$ cat src/rtl/mips32_control_if.sv
// Fetch handshake and datapath control bundle between the mips32 controller and
// its instruction memory / datapath slice.
interface mips32_control_if;
  logic [31:0] instr;
  logic        instr_valid;
  logic        instr_ready;
  logic [31:0] pc;
  logic        branch_result;
  logic [4:0]  rsaddr;
  logic [4:0]  rtaddr;
  logic [4:0]  rt_rd_chosen;
  logic [31:0] shiftImm;
  logic [31:0] S_ZextendImm;
  logic        shift_select;
  logic        slt_select;
  logic [2:0]  alubits;
  logic        immediate_res;
  logic        reg_write;
  logic        memread;
  logic        memwrite;
  logic        alu_mem;
  logic        illegal;

  // Controller side.
  modport master (
    input  instr, instr_valid, branch_result,
    output instr_ready, pc, rsaddr, rtaddr, rt_rd_chosen, shiftImm, S_ZextendImm,
           shift_select, slt_select, alubits, immediate_res, reg_write, memread,
           memwrite, alu_mem, illegal
  );

  // Instruction memory / datapath side.
  modport slave (
    output instr, instr_valid, branch_result,
    input  instr_ready, pc, rsaddr, rtaddr, rt_rd_chosen, shiftImm, S_ZextendImm,
           shift_select, slt_select, alubits, immediate_res, reg_write, memread,
           memwrite, alu_mem, illegal
  );
endinterface

$ cat src/rtl/mips32_control.sv
// Multicycle MIPS32 control unit: fetches over valid/ready, decodes, sequences
// FETCH..WRITEBACK and owns the program counter.
module mips32_control #(
  parameter logic [31:0] RESET_PC = 32'h0000_0000
) (
  input  logic             clock,
  input  logic             reset,
  mips32_control_if.master bus
);

  typedef enum logic [2:0] {StFetch, StDecode, StExecute, StMemory, StWriteback} state_e;
  typedef enum logic [2:0] {ClsAlu, ClsLoad, ClsStore, ClsBltz, ClsBgez, ClsIllegal} cls_e;

  state_e      state_q, state_d;
  cls_e        cls_q, cls_d;
  logic [31:0] pc_q, pc_d;
  logic [4:0]  rsaddr_q, rsaddr_d;
  logic [4:0]  rtaddr_q, rtaddr_d;
  logic [4:0]  rt_rd_q, rt_rd_d;
  logic [4:0]  shamt_q, shamt_d;
  logic [31:0] simm_q, simm_d;
  logic        shift_sel_q, shift_sel_d;
  logic        slt_sel_q, slt_sel_d;
  logic        imm_res_q, imm_res_d;
  logic [2:0]  alubits_q, alubits_d;
  logic        reg_write_q, reg_write_d;
  logic        memread_q, memread_d;
  logic        memwrite_q, memwrite_d;
  logic        alu_mem_q, alu_mem_d;
  logic        illegal_q, illegal_d;

  // Decode of the word presented on the fetch bus.
  cls_e        dec_cls;
  logic [4:0]  dec_rtaddr;
  logic [4:0]  dec_rt_rd;
  logic [31:0] dec_simm;
  logic        dec_shift_sel;
  logic        dec_slt_sel;
  logic        dec_imm_res;
  logic        dec_zext;
  logic [2:0]  dec_alubits;

  logic [5:0]  op;
  logic [5:0]  funct;
  logic [15:0] imm16;

  assign op    = bus.instr[31:26];
  assign funct = bus.instr[5:0];
  assign imm16 = bus.instr[15:0];

  always_comb begin
    dec_cls       = ClsIllegal;
    dec_rtaddr    = bus.instr[20:16];
    dec_rt_rd     = bus.instr[20:16];
    dec_shift_sel = 1'b0;
    dec_slt_sel   = 1'b0;
    dec_imm_res   = 1'b0;
    dec_zext      = 1'b0;
    dec_alubits   = 3'b000;
    unique case (op)
      6'h00: begin
        dec_cls   = ClsAlu;
        dec_rt_rd = bus.instr[15:11];
        unique case (funct)
          6'h20: dec_alubits = 3'b010;
          6'h22: dec_alubits = 3'b110;
          6'h24: dec_alubits = 3'b000;
          6'h25: dec_alubits = 3'b001;
          6'h26: dec_alubits = 3'b011;
          6'h27: dec_alubits = 3'b100;
          6'h2A: begin
            dec_alubits = 3'b110;
            dec_slt_sel = 1'b1;
          end
          6'h00: begin
            dec_alubits   = 3'b101;
            dec_shift_sel = 1'b1;
          end
          6'h02: begin
            dec_alubits   = 3'b111;
            dec_shift_sel = 1'b1;
          end
          default: dec_cls = ClsIllegal;
        endcase
      end
      6'h08: begin
        dec_cls     = ClsAlu;
        dec_alubits = 3'b010;
        dec_imm_res = 1'b1;
      end
      6'h0A: begin
        dec_cls     = ClsAlu;
        dec_alubits = 3'b110;
        dec_slt_sel = 1'b1;
        dec_imm_res = 1'b1;
      end
      6'h0C: begin
        dec_cls     = ClsAlu;
        dec_alubits = 3'b000;
        dec_imm_res = 1'b1;
        dec_zext    = 1'b1;
      end
      6'h0D: begin
        dec_cls     = ClsAlu;
        dec_alubits = 3'b001;
        dec_imm_res = 1'b1;
        dec_zext    = 1'b1;
      end
      6'h23: begin
        dec_cls     = ClsLoad;
        dec_alubits = 3'b010;
        dec_imm_res = 1'b1;
      end
      6'h2B: begin
        dec_cls     = ClsStore;
        dec_alubits = 3'b010;
        dec_imm_res = 1'b1;
      end
      6'h01: begin
        // rs - $0 leaves rs's sign in alu_out[31].
        dec_rtaddr  = 5'd0;
        dec_alubits = 3'b110;
        if (bus.instr[20:16] == 5'd0) begin
          dec_cls = ClsBltz;
        end else if (bus.instr[20:16] == 5'd1) begin
          dec_cls = ClsBgez;
        end else begin
          dec_cls = ClsIllegal;
        end
      end
      default: dec_cls = ClsIllegal;
    endcase
    // Undecodable words leave the datapath idle.
    if (dec_cls == ClsIllegal) begin
      dec_shift_sel = 1'b0;
      dec_slt_sel   = 1'b0;
      dec_imm_res   = 1'b0;
      dec_alubits   = 3'b000;
    end
    dec_simm = dec_zext ? {16'h0000, imm16} : {{16{imm16[15]}}, imm16};
  end

  logic        accept;
  logic        br_taken;
  logic [31:0] pc_plus4;

  assign accept   = (state_q == StFetch) && bus.instr_valid;
  assign pc_plus4 = pc_q + 32'd4;
  assign br_taken = ((cls_q == ClsBltz) && bus.branch_result) ||
                    ((cls_q == ClsBgez) && !bus.branch_result);

  always_comb begin
    state_d     = state_q;
    cls_d       = cls_q;
    pc_d        = pc_q;
    rsaddr_d    = rsaddr_q;
    rtaddr_d    = rtaddr_q;
    rt_rd_d     = rt_rd_q;
    shamt_d     = shamt_q;
    simm_d      = simm_q;
    shift_sel_d = shift_sel_q;
    slt_sel_d   = slt_sel_q;
    imm_res_d   = imm_res_q;
    alubits_d   = alubits_q;
    reg_write_d = 1'b0;
    memread_d   = 1'b0;
    memwrite_d  = 1'b0;
    alu_mem_d   = 1'b0;
    illegal_d   = 1'b0;
    unique case (state_q)
      StFetch: begin
        if (accept) begin
          state_d     = StDecode;
          cls_d       = dec_cls;
          rsaddr_d    = bus.instr[25:21];
          rtaddr_d    = dec_rtaddr;
          rt_rd_d     = dec_rt_rd;
          shamt_d     = bus.instr[10:6];
          simm_d      = dec_simm;
          shift_sel_d = dec_shift_sel;
          slt_sel_d   = dec_slt_sel;
          imm_res_d   = dec_imm_res;
          alubits_d   = dec_alubits;
          illegal_d   = (dec_cls == ClsIllegal);
        end
      end
      StDecode: begin
        if (cls_q == ClsIllegal) begin
          pc_d    = pc_plus4;
          state_d = StFetch;
        end else begin
          state_d = StExecute;
        end
      end
      StExecute: begin
        unique case (cls_q)
          ClsAlu: begin
            state_d     = StWriteback;
            reg_write_d = 1'b1;
          end
          ClsLoad: begin
            state_d   = StMemory;
            memread_d = 1'b1;
            alu_mem_d = 1'b1;
          end
          ClsStore: begin
            state_d    = StMemory;
            memwrite_d = 1'b1;
          end
          ClsBltz, ClsBgez: begin
            pc_d    = br_taken ? pc_plus4 + {simm_q[29:0], 2'b00} : pc_plus4;
            state_d = StFetch;
          end
          default: state_d = StFetch;
        endcase
      end
      StMemory: begin
        if (cls_q == ClsLoad) begin
          state_d     = StWriteback;
          reg_write_d = 1'b1;
          memread_d   = 1'b1;
          alu_mem_d   = 1'b1;
        end else begin
          pc_d    = pc_plus4;
          state_d = StFetch;
        end
      end
      StWriteback: begin
        pc_d    = pc_plus4;
        state_d = StFetch;
      end
      default: state_d = StFetch;
    endcase
  end

  always_ff @(posedge clock) begin
    if (reset) begin
      state_q     <= StFetch;
      cls_q       <= ClsAlu;
      pc_q        <= RESET_PC;
      rsaddr_q    <= '0;
      rtaddr_q    <= '0;
      rt_rd_q     <= '0;
      shamt_q     <= '0;
      simm_q      <= '0;
      shift_sel_q <= 1'b0;
      slt_sel_q   <= 1'b0;
      imm_res_q   <= 1'b0;
      alubits_q   <= '0;
      reg_write_q <= 1'b0;
      memread_q   <= 1'b0;
      memwrite_q  <= 1'b0;
      alu_mem_q   <= 1'b0;
      illegal_q   <= 1'b0;
    end else begin
      state_q     <= state_d;
      cls_q       <= cls_d;
      pc_q        <= pc_d;
      rsaddr_q    <= rsaddr_d;
      rtaddr_q    <= rtaddr_d;
      rt_rd_q     <= rt_rd_d;
      shamt_q     <= shamt_d;
      simm_q      <= simm_d;
      shift_sel_q <= shift_sel_d;
      slt_sel_q   <= slt_sel_d;
      imm_res_q   <= imm_res_d;
      alubits_q   <= alubits_d;
      reg_write_q <= reg_write_d;
      memread_q   <= memread_d;
      memwrite_q  <= memwrite_d;
      alu_mem_q   <= alu_mem_d;
      illegal_q   <= illegal_d;
    end
  end

  // Write strobes are masked by reset so an aborted instruction never commits.
  assign bus.instr_ready   = (state_q == StFetch) && !reset;
  assign bus.reg_write     = reg_write_q && !reset;
  assign bus.memwrite      = memwrite_q && !reset;
  assign bus.pc            = pc_q;
  assign bus.rsaddr        = rsaddr_q;
  assign bus.rtaddr        = rtaddr_q;
  assign bus.rt_rd_chosen  = rt_rd_q;
  assign bus.shiftImm      = {27'd0, shamt_q};
  assign bus.S_ZextendImm  = simm_q;
  assign bus.shift_select  = shift_sel_q;
  assign bus.slt_select    = slt_sel_q;
  assign bus.alubits       = alubits_q;
  assign bus.immediate_res = imm_res_q;
  assign bus.memread       = memread_q;
  assign bus.alu_mem       = alu_mem_q;
  assign bus.illegal       = illegal_q;

endmodule

$ cat src/flat_wrapper.sv
// flat-port wrapper written by rule: the top's interface ports become plain ports
module mips32_control_flat 
#(
  parameter logic [31:0] RESET_PC = 32'h0000_0000
)
  (clock, reset, bus_instr, bus_instr_valid, bus_branch_result, bus_instr_ready, bus_pc, bus_rsaddr, bus_rtaddr, bus_rt_rd_chosen, bus_shiftImm, bus_S_ZextendImm, bus_shift_select, bus_slt_select, bus_alubits, bus_immediate_res, bus_reg_write, bus_memread, bus_memwrite, bus_alu_mem, bus_illegal);
  mips32_control_if bus_i ();
  input  logic clock;
  input  logic reset;
  input wire logic [$bits(bus_i.instr)-1:0] bus_instr;
  input wire logic [$bits(bus_i.instr_valid)-1:0] bus_instr_valid;
  input wire logic [$bits(bus_i.branch_result)-1:0] bus_branch_result;
  output wire logic [$bits(bus_i.instr_ready)-1:0] bus_instr_ready;
  output wire logic [$bits(bus_i.pc)-1:0] bus_pc;
  output wire logic [$bits(bus_i.rsaddr)-1:0] bus_rsaddr;
  output wire logic [$bits(bus_i.rtaddr)-1:0] bus_rtaddr;
  output wire logic [$bits(bus_i.rt_rd_chosen)-1:0] bus_rt_rd_chosen;
  output wire logic [$bits(bus_i.shiftImm)-1:0] bus_shiftImm;
  output wire logic [$bits(bus_i.S_ZextendImm)-1:0] bus_S_ZextendImm;
  output wire logic [$bits(bus_i.shift_select)-1:0] bus_shift_select;
  output wire logic [$bits(bus_i.slt_select)-1:0] bus_slt_select;
  output wire logic [$bits(bus_i.alubits)-1:0] bus_alubits;
  output wire logic [$bits(bus_i.immediate_res)-1:0] bus_immediate_res;
  output wire logic [$bits(bus_i.reg_write)-1:0] bus_reg_write;
  output wire logic [$bits(bus_i.memread)-1:0] bus_memread;
  output wire logic [$bits(bus_i.memwrite)-1:0] bus_memwrite;
  output wire logic [$bits(bus_i.alu_mem)-1:0] bus_alu_mem;
  output wire logic [$bits(bus_i.illegal)-1:0] bus_illegal;
  assign bus_i.instr = bus_instr;
  assign bus_i.instr_valid = bus_instr_valid;
  assign bus_i.branch_result = bus_branch_result;
  assign bus_instr_ready = bus_i.instr_ready;
  assign bus_pc = bus_i.pc;
  assign bus_rsaddr = bus_i.rsaddr;
  assign bus_rtaddr = bus_i.rtaddr;
  assign bus_rt_rd_chosen = bus_i.rt_rd_chosen;
  assign bus_shiftImm = bus_i.shiftImm;
  assign bus_S_ZextendImm = bus_i.S_ZextendImm;
  assign bus_shift_select = bus_i.shift_select;
  assign bus_slt_select = bus_i.slt_select;
  assign bus_alubits = bus_i.alubits;
  assign bus_immediate_res = bus_i.immediate_res;
  assign bus_reg_write = bus_i.reg_write;
  assign bus_memread = bus_i.memread;
  assign bus_memwrite = bus_i.memwrite;
  assign bus_alu_mem = bus_i.alu_mem;
  assign bus_illegal = bus_i.illegal;
  mips32_control #(.RESET_PC(RESET_PC)) u_core (.clock(clock), .reset(reset), .bus(bus_i));
endmodule
$ cat config.mk
export PLATFORM = ihp-sg13g2
export DESIGN_NAME = mips32_control_flat
export DESIGN_NICKNAME = d
export VERILOG_FILES = /design/src/rtl/mips32_control_if.sv /design/src/rtl/mips32_control.sv /design/src/flat_wrapper.sv
export SDC_FILE = /design/constraint.sdc
export NUM_CORES = 1
export LEC_CHECK = 0
export ABC_CLOCK_PERIOD_IN_PS = 3700
export BUFFER_PORTS_ARGS = -buffer_cell sg13g2_buf_2
export CORE_MARGIN = 18
export CORE_UTILIZATION = 43
export CTS_BUF_LIST = sg13g2_buf_16
export DETAILED_ROUTE_END_ITERATION = 10
export GPL_TIMING_DRIVEN = 0
export PLACE_DENSITY = 0.65
export SLEW_MARGIN = 20
export SYNTH_ARGS = -nofsm -noshare
export SYNTH_HDL_FRONTEND = slang
export SYNTH_SLANG_ARGS = --single-unit
$ cat constraint.sdc
create_clock -name clock -period 3.7 [get_ports clock]
set_input_delay 0.37 -clock clock [delete_from_list [all_inputs] [get_ports clock]]
set_output_delay 0.37 -clock clock [all_outputs]
set_load 0.01 [all_outputs]
==> results of run 1 <==
-- power by group through the flow --
stage / combinational [mW] / clock (mW) / sequential [mW]
final: 0.332 / 0.963 / 1.21
after global routing: 0.369 / 1.01 / 1.21
after CTS: 0.328 / 0.979 / 1.21
after detailed placement: 0.327 / 0 / 1.22
after global placement: 0.303 / 0 / 1.22
after floorplan: 0.190 / 0 / 1.22
-- per-layer routing --
layer | vias up | global-route usage | routed length [um]
Metal1 | 4071 | - | -
Metal2 | 3643 | 0.251 | 16900
Metal3 | 261 | 0.181 | 16800
Metal4 | 4 | 0.000998 | 1530
Metal5 | - | 0 | 8
-- worst max-delay path, cell delays in order, from the launching register on --
cell	delay (ps)
dfrbpq_1	190
buf_8	80
buf_1	160
nand4_1	330
buf_4	170
buf_1	160
o21ai_1	130
o21ai_1	140
nor4_2	250
o21ai_1	190
a22oi_1	130
buf_4	130
nand2b_2	100
buf_8	70
buf_1	170
o21ai_1	180
nor4_1	290
or4_1	160
nand3_1	90
-- cell usage in the layout, fill, tap and decap left out, drive strengths merged, types with 29 or more instances in the layout --
cell type	instances
nand2	121
o21ai	76
buf	358
nand3	38
dfrbpq	78
tielo	29
inv	38
tiehi	78
nor2	112
nor4	30
a21oi	92
nor3	45
-- area by class of cell --
type | count | area, um^2 | share of cell area
plain buffers | 157 | 1440 | 0.0896
repair buffers | 184 | 1560 | 0.0967
inverters | 36 | 198 | 0.0123
flip-flops and latches | 78 | 3820 | 0.237
tie cells | 107 | 777 | 0.0482
clock buffers | 17 | 771 | 0.0479
clock inverters | 2 | 10.9 | 0.000676
multi-input cells | 765 | 7520 | 0.467
-- through the flow --
step                std cells  setup slack, ps   util  hold WS, ps  cell area [um^2]
floorplan                1143             1450      -          298             13800
global placement         1265             1060  0.504          284             14900
detailed placement       1327              507  0.520          289             15300
CTS                      1346              476  0.546          296             16100
global route             1346              171  0.546          302             16100
finish                   1346              439  0.546          294             16100
-- flip-flops by register name (all words and copies together) (netlist names), 3 cells and up --
name and count:
u_core.bus.rsaddr 5, u_core.bus.rt_rd_chosen 5, u_core.bus.rtaddr 5, u_core.state_q 3, u_core.cls_q 3, u_core.bus.S_ZextendImm 17
u_core.bus.pc 30, u_core.bus.alubits 3
-- kinds of logic after synthesis --
logic type,count (synthesis),share of synthesized area
other,2,0.00112
buffers and inverters,193,0.126
AO/OA/AOI/OAI,223,0.170
multiplexers,27,0.0381
AND/OR/NAND/NOR,472,0.323
XOR/XNOR,43,0.0480
flip-flops,78,0.294
-- worst min path at each step --
stage / cells after the start / to
after global placement: 2 / u_core.bus.rtaddr[3]$_SDFFE_PP0P_
after floorplan: 2 / u_core.bus.rtaddr[0]$_SDFFE_PP0P_
final: 2 / u_core.bus.rtaddr[2]$_SDFFE_PP0P_
after CTS: 2 / u_core.bus.rtaddr[3]$_SDFFE_PP0P_
after global routing: 3 / u_core.bus.rsaddr[1]$_SDFFE_PP0P_
after detailed placement: 2 / u_core.bus.rtaddr[3]$_SDFFE_PP0P_
==> results.sh, run 1 <==
export IMPL_grt_max_degree=17
export IMPL_num_tap_cells=0
export IMPL_cts_resized=0
export IMPL_path_max_fanout=8
export IMPL_grt_pass1_wl_mm=54.6
export IMPL_synth_top_area_share=0.294
export IMPL_start_util=0.441
export IMPL_hpwl_mm=28.8
export IMPL_grt_total_usage=0.106
export IMPL_hold_violations=0
export IMPL_routed_wl_mm=35.3
export IMPL_drive_above_1_share=0.144
export IMPL_detail_route_antenna_nets=0
export IMPL_ff2ff_path_depth=18
export IMPL_clkTransAtPathRegs_ps=30
export IMPL_ys_seq_area_frac=0.294
export IMPL_via_per_inst=5.93
export IMPL_io_buffers=122
export IMPL_nFillCells=1807
export IMPL_clkPwrFrac=0.385
export IMPL_min_delay_start="u_core.bus.rtaddr[2]$_SDFFE_PP0P_"
export IMPL_synth_avg_cell_area_um2=12.5
export IMPL_slew_viol_final=0
export IMPL_max_freq_mhz=307
export IMPL_synthMostInstantiatedCell="buf_1"
export IMPL_arrival_ps=3340
export IMPL_rows=45
export IMPL_cts_tree="done"
export IMPL_slew_headroom=0.841
export IMPL_die_x_um=210
export IMPL_p_seq_frac=0.483
export IMPL_synth_distinct_cells=41
export IMPL_setup_viol=0
export IMPL_yosys_area_top_type="dfrbpq_1"
export IMPL_worstReg2RegStart="u_core.bus.pc[6]$_SDFFE_PP0P_"
export IMPL_nets=1382
export IMPL_first_pass_iters=4
export IMPL_cts_setup_buffers=0
export IMPL_drv_cap=0
export IMPL_synthTopCellsByArea="dfrbpq_1 29%, buf_1 6.9%, nand2_1 6.6%, a21oi_1 6.4%, nor2_1 6.0%"
export IMPL_coreArea_um2=29500
export IMPL_worstHoldPathType="reg -> reg"
export IMPL_ys_flop_type="dfrbpq_1"
export IMPL_die_y_um=210
export IMPL_clock_sinks=78
export IMPL_power_mw=2.50
export IMPL_antenna_found_initial=0
export IMPL_violations="fanout limit"
export IMPL_cts_max_path_buffers=2
export IMPL_critPathCapture="u_core.bus.pc[27]$_SDFFE_PP0P_"
export IMPL_crit_path_start="u_core.bus.pc[6]$_SDFFE_PP0P_"
export IMPL_netlist_top_cells_count="124 x buf_1, 119 x nand2_1, 108 x nor2_1"
export IMPL_power_switching_uw=522
export IMPL_drv_fanout=1
export IMPL_grt_pass1_vias=8036
export IMPL_required_ps=3780
export IMPL_drc=0
export IMPL_cts_made_buffers=17
export IMPL_combPwrFrac=0.132
export IMPL_timing_worst_setup_path_type="reg -> reg"
export IMPL_synthCells=1038
export IMPL_ys_warnings_count=1
export IMPL_num_antenna_cells=0
export IMPL_status="finished with violations"
export IMPL_tightest_slew_ps=399
export IMPL_reg2reg_slack_ps=440
export IMPL_routedWlPerCell_um=26.2
export IMPL_cts_max_level=4
export IMPL_die_area_um2=44000
export IMPL_pin_count=159
export IMPL_min_period_over_period=0.881
export IMPL_vias=7979
export IMPL_rsz0062_at_grt="false"
export IMPL_power_leakage_nw=900
export IMPL_grt_remaining_overflow=0
export IMPL_finClkSkew_ps=4.28
export IMPL_swShare=0.208
export IMPL_min_period_ps=3260
export IMPL_synth_area_um2=13000
export IMPL_end_kind="register"
export IMPL_root_buffer="buf_16"
export IMPL_tns_ps=0
export IMPL_vdd_drop_max_mv=9.93
export IMPL_p_int_mw=1.98
export IMPL_area_growth_pct=23.9
export IMPL_synth_seq_cells=78
export IMPL_drt_iter0_markers=481
export IMPL_postCtsHoldBufs=0
export IMPL_timing_rr_end="u_core.bus.pc[27]$_SDFFE_PP0P_"
export IMPL_clk_latency_ps=220
export IMPL_critPathLaunchType="register"
export IMPL_power_density_nw_per_um2=156
export IMPL_routabilityCongestion=0.585
(Power assumes the default switching activity.)
==> inputs of run 2 (changes only) <==
--- a/config.mk
+++ b/config.mk
@@ -13,6 +13,7 @@
 export DETAILED_ROUTE_END_ITERATION = 10
 export GPL_TIMING_DRIVEN = 0
 export PLACE_DENSITY = 0.65
+export REMOVE_ABC_BUFFERS = 1
 export SLEW_MARGIN = 20
 export SYNTH_ARGS = -nofsm -noshare
 export SYNTH_HDL_FRONTEND = slang
==> run 2 against run 1 <==
Against the previous run: the run still ends with fanout limit unresolved; non-clock buffer count down 106; register-to-register slack worse by 90 ps; die area unchanged; critical path type unchanged; critical endpoint is now u_core.bus.pc[22]$_SDFFE_PP0P_; largest cell class unchanged.
==> results.sh, run 2 (synthesis gave the netlist of run 1 again) <==
export IMPL_final_core_util=0.510
export IMPL_arrival_ps=3450
export IMPL_cts_max_path_buffers=2
export IMPL_cts_made_buffers=17
export IMPL_grt_remaining_overflow=0
export IMPL_root_buffer="buf_16"
export IMPL_p_seq_frac=0.496
export IMPL_clkTransAtPathRegs_ps=30
export IMPL_setup_viol=0
export IMPL_slew_viol_final=0
export IMPL_postCtsHoldBufs=0
export IMPL_die_y_um=210
export IMPL_ff2ff_path_depth=14
export IMPL_routed_wl_mm=31.6
export IMPL_drv_fanout=1
export IMPL_slew_headroom=0.770
export IMPL_timing_rr_end="u_core.bus.pc[22]$_SDFFE_PP0P_"
export IMPL_routabilityCongestion=0.555
export IMPL_grt_max_degree=17
export IMPL_min_period_ps=3350
export IMPL_drive_above_1_share=0.135
export IMPL_final_cells=1240
export IMPL_tightest_slew_ps=577
export IMPL_grt_pass1_wl_mm=49.1
export IMPL_min_period_over_period=0.906
export IMPL_combPwrFrac=0.114
export IMPL_clk_latency_ps=220
export IMPL_pin_count=159
export IMPL_min_delay_start="u_core.bus.rtaddr[4]$_SDFFE_PP0P_"
export IMPL_reg2reg_slack_ps=350
export IMPL_first_pass_iters=5
export IMPL_critPathLaunchType="register"
export IMPL_nets=1276
export IMPL_cts_tree="done"
export IMPL_drt_iter0_markers=476
export IMPL_hold_violations=0
export IMPL_pre_cts_slack_ps=384
export IMPL_vias=7419
export IMPL_worstHoldPathType="reg -> reg"
export IMPL_antenna_found_initial=0
export IMPL_cts_setup_buffers=0
export IMPL_max_freq_mhz=298
export IMPL_via_per_inst=5.98
export IMPL_power_leakage_nw=960
export IMPL_drv_cap=0
export IMPL_required_ps=3800
export IMPL_vdd_drop_max_mv=6.31
export IMPL_worstReg2RegStart="u_core.bus.pc[4]$_SDFFE_PP0P_"
export IMPL_num_antenna_cells=0
export IMPL_finClkSkew_ps=4.19
export IMPL_clkPwrFrac=0.390
export IMPL_clock_sinks=78
export IMPL_hold_depth=2
export IMPL_layout_commonest_cell="buf_2"
export IMPL_grt_pass1_vias=7390
export IMPL_grt_total_usage=0.0953
export IMPL_end_kind="register"
export IMPL_p_int_mw=1.96
export IMPL_stdcell_area_um2=15000
export IMPL_violations="fanout limit"
export IMPL_status="finished with violations"
export IMPL_area_growth_pct=15.7
export IMPL_timing_worst_setup_path_type="reg -> reg"
export IMPL_largest_reg_flops=30
export IMPL_path_max_fanout=8
export IMPL_die_x_um=210
export IMPL_hold_end="u_core.bus.rtaddr[4]$_SDFFE_PP0P_"
export IMPL_most_common_layout_cells="129 x buf_2, 119 x nand2_1, 108 x nor2_1, 106 x buf_1, 92 x a21oi_1"
export IMPL_routedWlPerCell_um=25.5
export IMPL_coreArea_um2=29500
export IMPL_power_density_nw_per_um2=163
export IMPL_rsz0062_at_grt="false"
export IMPL_power_mw=2.46
export IMPL_num_tap_cells=0
export IMPL_start_util=0.441
export IMPL_hpwl_mm=25.3
export IMPL_place_inst=1221
export IMPL_power_switching_uw=498
export IMPL_tns_ps=0
export IMPL_drc=0
export IMPL_io_buffers=129
export IMPL_postPlaceCellArea_um2=14300
export IMPL_fin_ws_ps=350
export IMPL_detail_route_antenna_nets=0
export IMPL_cts_resized=0
export IMPL_die_area_um2=44000
export IMPL_swShare=0.203
export IMPL_rows=45
export IMPL_cts_max_level=4
export IMPL_hold_ws_ps=298
==> run 2: cell types whose count changed in the layout (fill, tap and decap cells not counted), sizes merged <==
cell	before	now
buf	358	252
==> run 2: power groups by stage <==
stage          combinational, mW  clock (mW)  sequential (mW)
2_1_floorplan              0.126           0             1.25
3_5_place_dp               0.277           0             1.23
3_3_place_gp               0.239           0             1.25
6_report                   0.279       0.959             1.22
5_1_grt                    0.314        1.01             1.22
4_1_cts                    0.278       0.976             1.22
==> run 2: layer usage <==
metal / wire length (um) / GRT usage / vias to the layer above
Metal2: 15800 / 0.232 / 3357
Metal3: 14500 / 0.156 / 205
Metal4: 1260 / 0.000998 / 2
Metal5: 21 / 0 / -
Metal1: - / - / 3855
==> run 2: how the worst max path moves through the flow <==
stage                     slack [ps]  cells after the start                           from                              to
after floorplan                  930                     10   u_core.cls_q[0]$_SDFFE_PP0P_  u_core.bus.pc[31]$_SDFFE_PP0P_
after global placement          -450                     10   u_core.cls_q[1]$_SDFFE_PP0P_  u_core.bus.pc[31]$_SDFFE_PP0P_
after detailed placement         380                     14  u_core.bus.pc[4]$_SDFFE_PP0P_  u_core.bus.pc[22]$_SDFFE_PP0P_
after CTS                        390                     14  u_core.bus.pc[4]$_SDFFE_PP0P_  u_core.bus.pc[22]$_SDFFE_PP0P_
after global routing              70                     14  u_core.bus.pc[4]$_SDFFE_PP0P_  u_core.bus.pc[22]$_SDFFE_PP0P_
final                            350                     14  u_core.bus.pc[4]$_SDFFE_PP0P_  u_core.bus.pc[22]$_SDFFE_PP0P_
==> run 2: cell type report <==
type                       count  area (um^2)
clock inverter                 2         10.9
sequential                    78         3820
fill                        1817        14400
multi-input combinational    765         7520
tie                          107          777
timing repair buffer         235         1940
inverter                      36          198
clock buffer                  17          771
==> run 2: worst max-delay path: stages, from the launching register on <==
cell and delay (ps):
dfrbpq_1 170, buf_1 140, buf_1 220, nand4_1 540, nor2_2 380, nor4_2 140, nor4_2 260, o21ai_1 200
a22oi_1 240, nand2b_2 160, buf_1 190, and4_2 250, o21ai_1 60, a21oi_1 110, mux2_1 180
==> inputs of run 3 (changes only) <==
--- a/config.mk
+++ b/config.mk
@@ -11,7 +11,6 @@
 export CORE_UTILIZATION = 43
 export CTS_BUF_LIST = sg13g2_buf_16
 export DETAILED_ROUTE_END_ITERATION = 10
-export GPL_TIMING_DRIVEN = 0
 export PLACE_DENSITY = 0.65
 export REMOVE_ABC_BUFFERS = 1
 export SLEW_MARGIN = 20
==> run 3 against run 2 <==
Against the previous run: the flow still finishes with violations (fanout limit); register-to-register slack better by 540 ps; combinational power is 5% lower; cell count is 2.1% lower; sequential share of layout area is 0.32 points higher; worst hold slack worse by 5.7 ps; power is 0.67% lower; maximum frequency is 19% higher; die area stayed put; critical endpoint is now u_core.bus.pc[24]$_SDFFE_PP0P_.
==> results.sh, run 3 (synthesis gave the netlist of run 1 again) <==
export IMPL_die_y_um=210
export IMPL_postCtsHoldBufs=0
export IMPL_coreArea_um2=29500
export IMPL_arrival_ps=2910
export IMPL_layout_commonest_cell="buf_2"
export IMPL_setup_viol=0
export IMPL_rows=45
export IMPL_cts_max_path_buffers=2
export IMPL_die_area_um2=44000
export IMPL_clkTransAtPathRegs_ps=20
export IMPL_slew_viol_final=0
export IMPL_tns_ps=0
export IMPL_required_ps=3800
export IMPL_cts_made_buffers=17
export IMPL_grt_total_usage=0.0913
export IMPL_finClkSkew_ps=3.57
export IMPL_nFillCells=1839
export IMPL_path_max_fanout=8
export IMPL_final_core_util=0.504
export IMPL_worstHoldPathType="reg -> reg"
export IMPL_largest_reg_flops=30
export IMPL_status="finished with violations"
export IMPL_routed_wl_mm=30.6
export IMPL_start_util=0.441
export IMPL_cts_resized=0
export IMPL_num_tap_cells=0
export IMPL_first_pass_iters=4
export IMPL_area_growth_pct=14.3
export IMPL_critPathLaunchType="register"
export IMPL_grt_max_degree=17
export IMPL_hold_ws_ps=292
export IMPL_cp_top_family="simple AND/OR/NAND/NOR gates"
export IMPL_vias=7409
export IMPL_pin_count=159
export IMPL_crit_top_cell="mux2_1"
export IMPL_hold_violations=0
export IMPL_drive_above_1_share=0.138
export IMPL_end_kind="register"
export IMPL_vdd_drop_max_mv=6.96
export IMPL_hpwl_mm=24.6
export IMPL_drv_fanout=1
export IMPL_antenna_found_initial=0
export IMPL_power_leakage_nw=965
export IMPL_cpPeakStageDelay_ps=470
export IMPL_cts_setup_buffers=0
export IMPL_max_freq_mhz=356
export IMPL_most_common_layout_cells="129 x buf_2, 119 x nand2_1, 108 x nor2_1, 92 x a21oi_1, 80 x buf_1"
export IMPL_io_buffers=129
export IMPL_routabilityCongestion=0.565
export IMPL_routedWlPerCell_um=25.2
export IMPL_cts_tree="done"
export IMPL_crit_chain="nand4_1, nor3_2, buf_1, xnor2_1, nand3b_1, a21o_1, a22oi_1, a22oi_1, nand2b_2, buf_1, nor2b_1, mux2_1, mux2_1, mux2_1"
export IMPL_violations="fanout limit"
export IMPL_nets=1250
export IMPL_min_period_ps=2810
export IMPL_via_per_inst=6.10
export IMPL_clock_sinks=78
export IMPL_grt_pass1_wl_mm=47.5
export IMPL_num_antenna_cells=0
export IMPL_drv_cap=0
export IMPL_detail_route_antenna_nets=0
export IMPL_grt_remaining_overflow=0
export IMPL_rsz0062_at_grt="false"
export IMPL_grt_pass1_vias=7220
export IMPL_root_buffer="buf_16"
export IMPL_drc=0
export IMPL_die_x_um=210
export IMPL_timing_worst_setup_path_type="reg -> reg"
export IMPL_worst_path_max_delay_cell="nand4_1"
export IMPL_min_period_over_period=0.759
export IMPL_crit_buf_inv=2
export IMPL_power_density_nw_per_um2=164
export IMPL_tightest_slew_ps=616
export IMPL_clk_latency_ps=220
export IMPL_cts_max_level=4
export IMPL_drt_iter0_markers=416
export IMPL_slew_headroom=0.754
-- run 3: cell types whose count changed in the layout (fill, tap and decap cells not counted), sizes merged --
cell,before,now
buf,252,226
-- run 3: final cells by class --
| cell class | count | area, um^2 | share of cell area |
|---|---|---|---|
| clock inverters | 2 | 10.9 | 0.000733 |
| inverters | 36 | 198 | 0.0133 |
| repair buffers | 209 | 1750 | 0.118 |
| flip-flops and latches | 78 | 3820 | 0.257 |
| tie cells | 107 | 777 | 0.0523 |
| multi-input cells | 765 | 7520 | 0.507 |
| clock buffers | 17 | 771 | 0.0519 |
-- run 3: tightest hold or removal path, delay by kind of cell, from the launching register on --
kind / cells / cell delay [ps]
flops: 1 / 170
compound gates: 1 / 50
simple gates: 1 / 30
-- run 3: path summary, 6_finish.rpt --
kind	slack [ps]	end	startpoint	cells past startpoint
worst max register to register	890	u_core.bus.pc[24]$_SDFFE_PP0P_	u_core.bus.pc[9]$_SDFFE_PP0P_	14
worst min register to register	290	u_core.bus.rsaddr[2]$_SDFFE_PP0P_	u_core.bus.rsaddr[2]$_SDFFE_PP0P_	2
worst min-delay path	290	u_core.bus.rsaddr[2]$_SDFFE_PP0P_	u_core.bus.rsaddr[2]$_SDFFE_PP0P_	2
worst max-delay path	890	u_core.bus.pc[24]$_SDFFE_PP0P_	u_core.bus.pc[9]$_SDFFE_PP0P_	14
-- run 3: where the power goes --
| part | switching, mW | total [mW] | internal (mW) |
|---|---|---|---|
| clock network | 0.287 | 0.951 | 0.663 |
| logic | 0.166 | 0.265 | 0.0986 |
| registers | 0.0314 | 1.23 | 1.19 |
| total | 0.485 | 2.44 | 1.96 |
-- run 3: metrics by stage --
step / power (mW) / instances / area, um^2 / setup WS (ps)
2_1_floorplan: 1.37 / 986 / 12300 / 926
3_3_place_gp: 1.49 / 1195 / 14100 / 974
3_5_place_dp: 1.50 / 1195 / 14100 / 896
4_1_cts: 2.46 / 1214 / 14900 / 891
5_1_grt: 2.52 / 1214 / 14900 / 677
6_report: 2.44 / 1214 / 14900 / 893
-- run 3: routing by layer --
| layer | up-vias | global-route usage | wire (um) |
|---|---|---|---|
| Metal3 | 224 | 0.149 | 14000 |
| Metal1 | 3788 | - | - |
| Metal2 | 3395 | 0.224 | 15500 |
| Metal5 | - | 0 | 7 |
| Metal4 | 2 | 0.0000998 | 1120 |
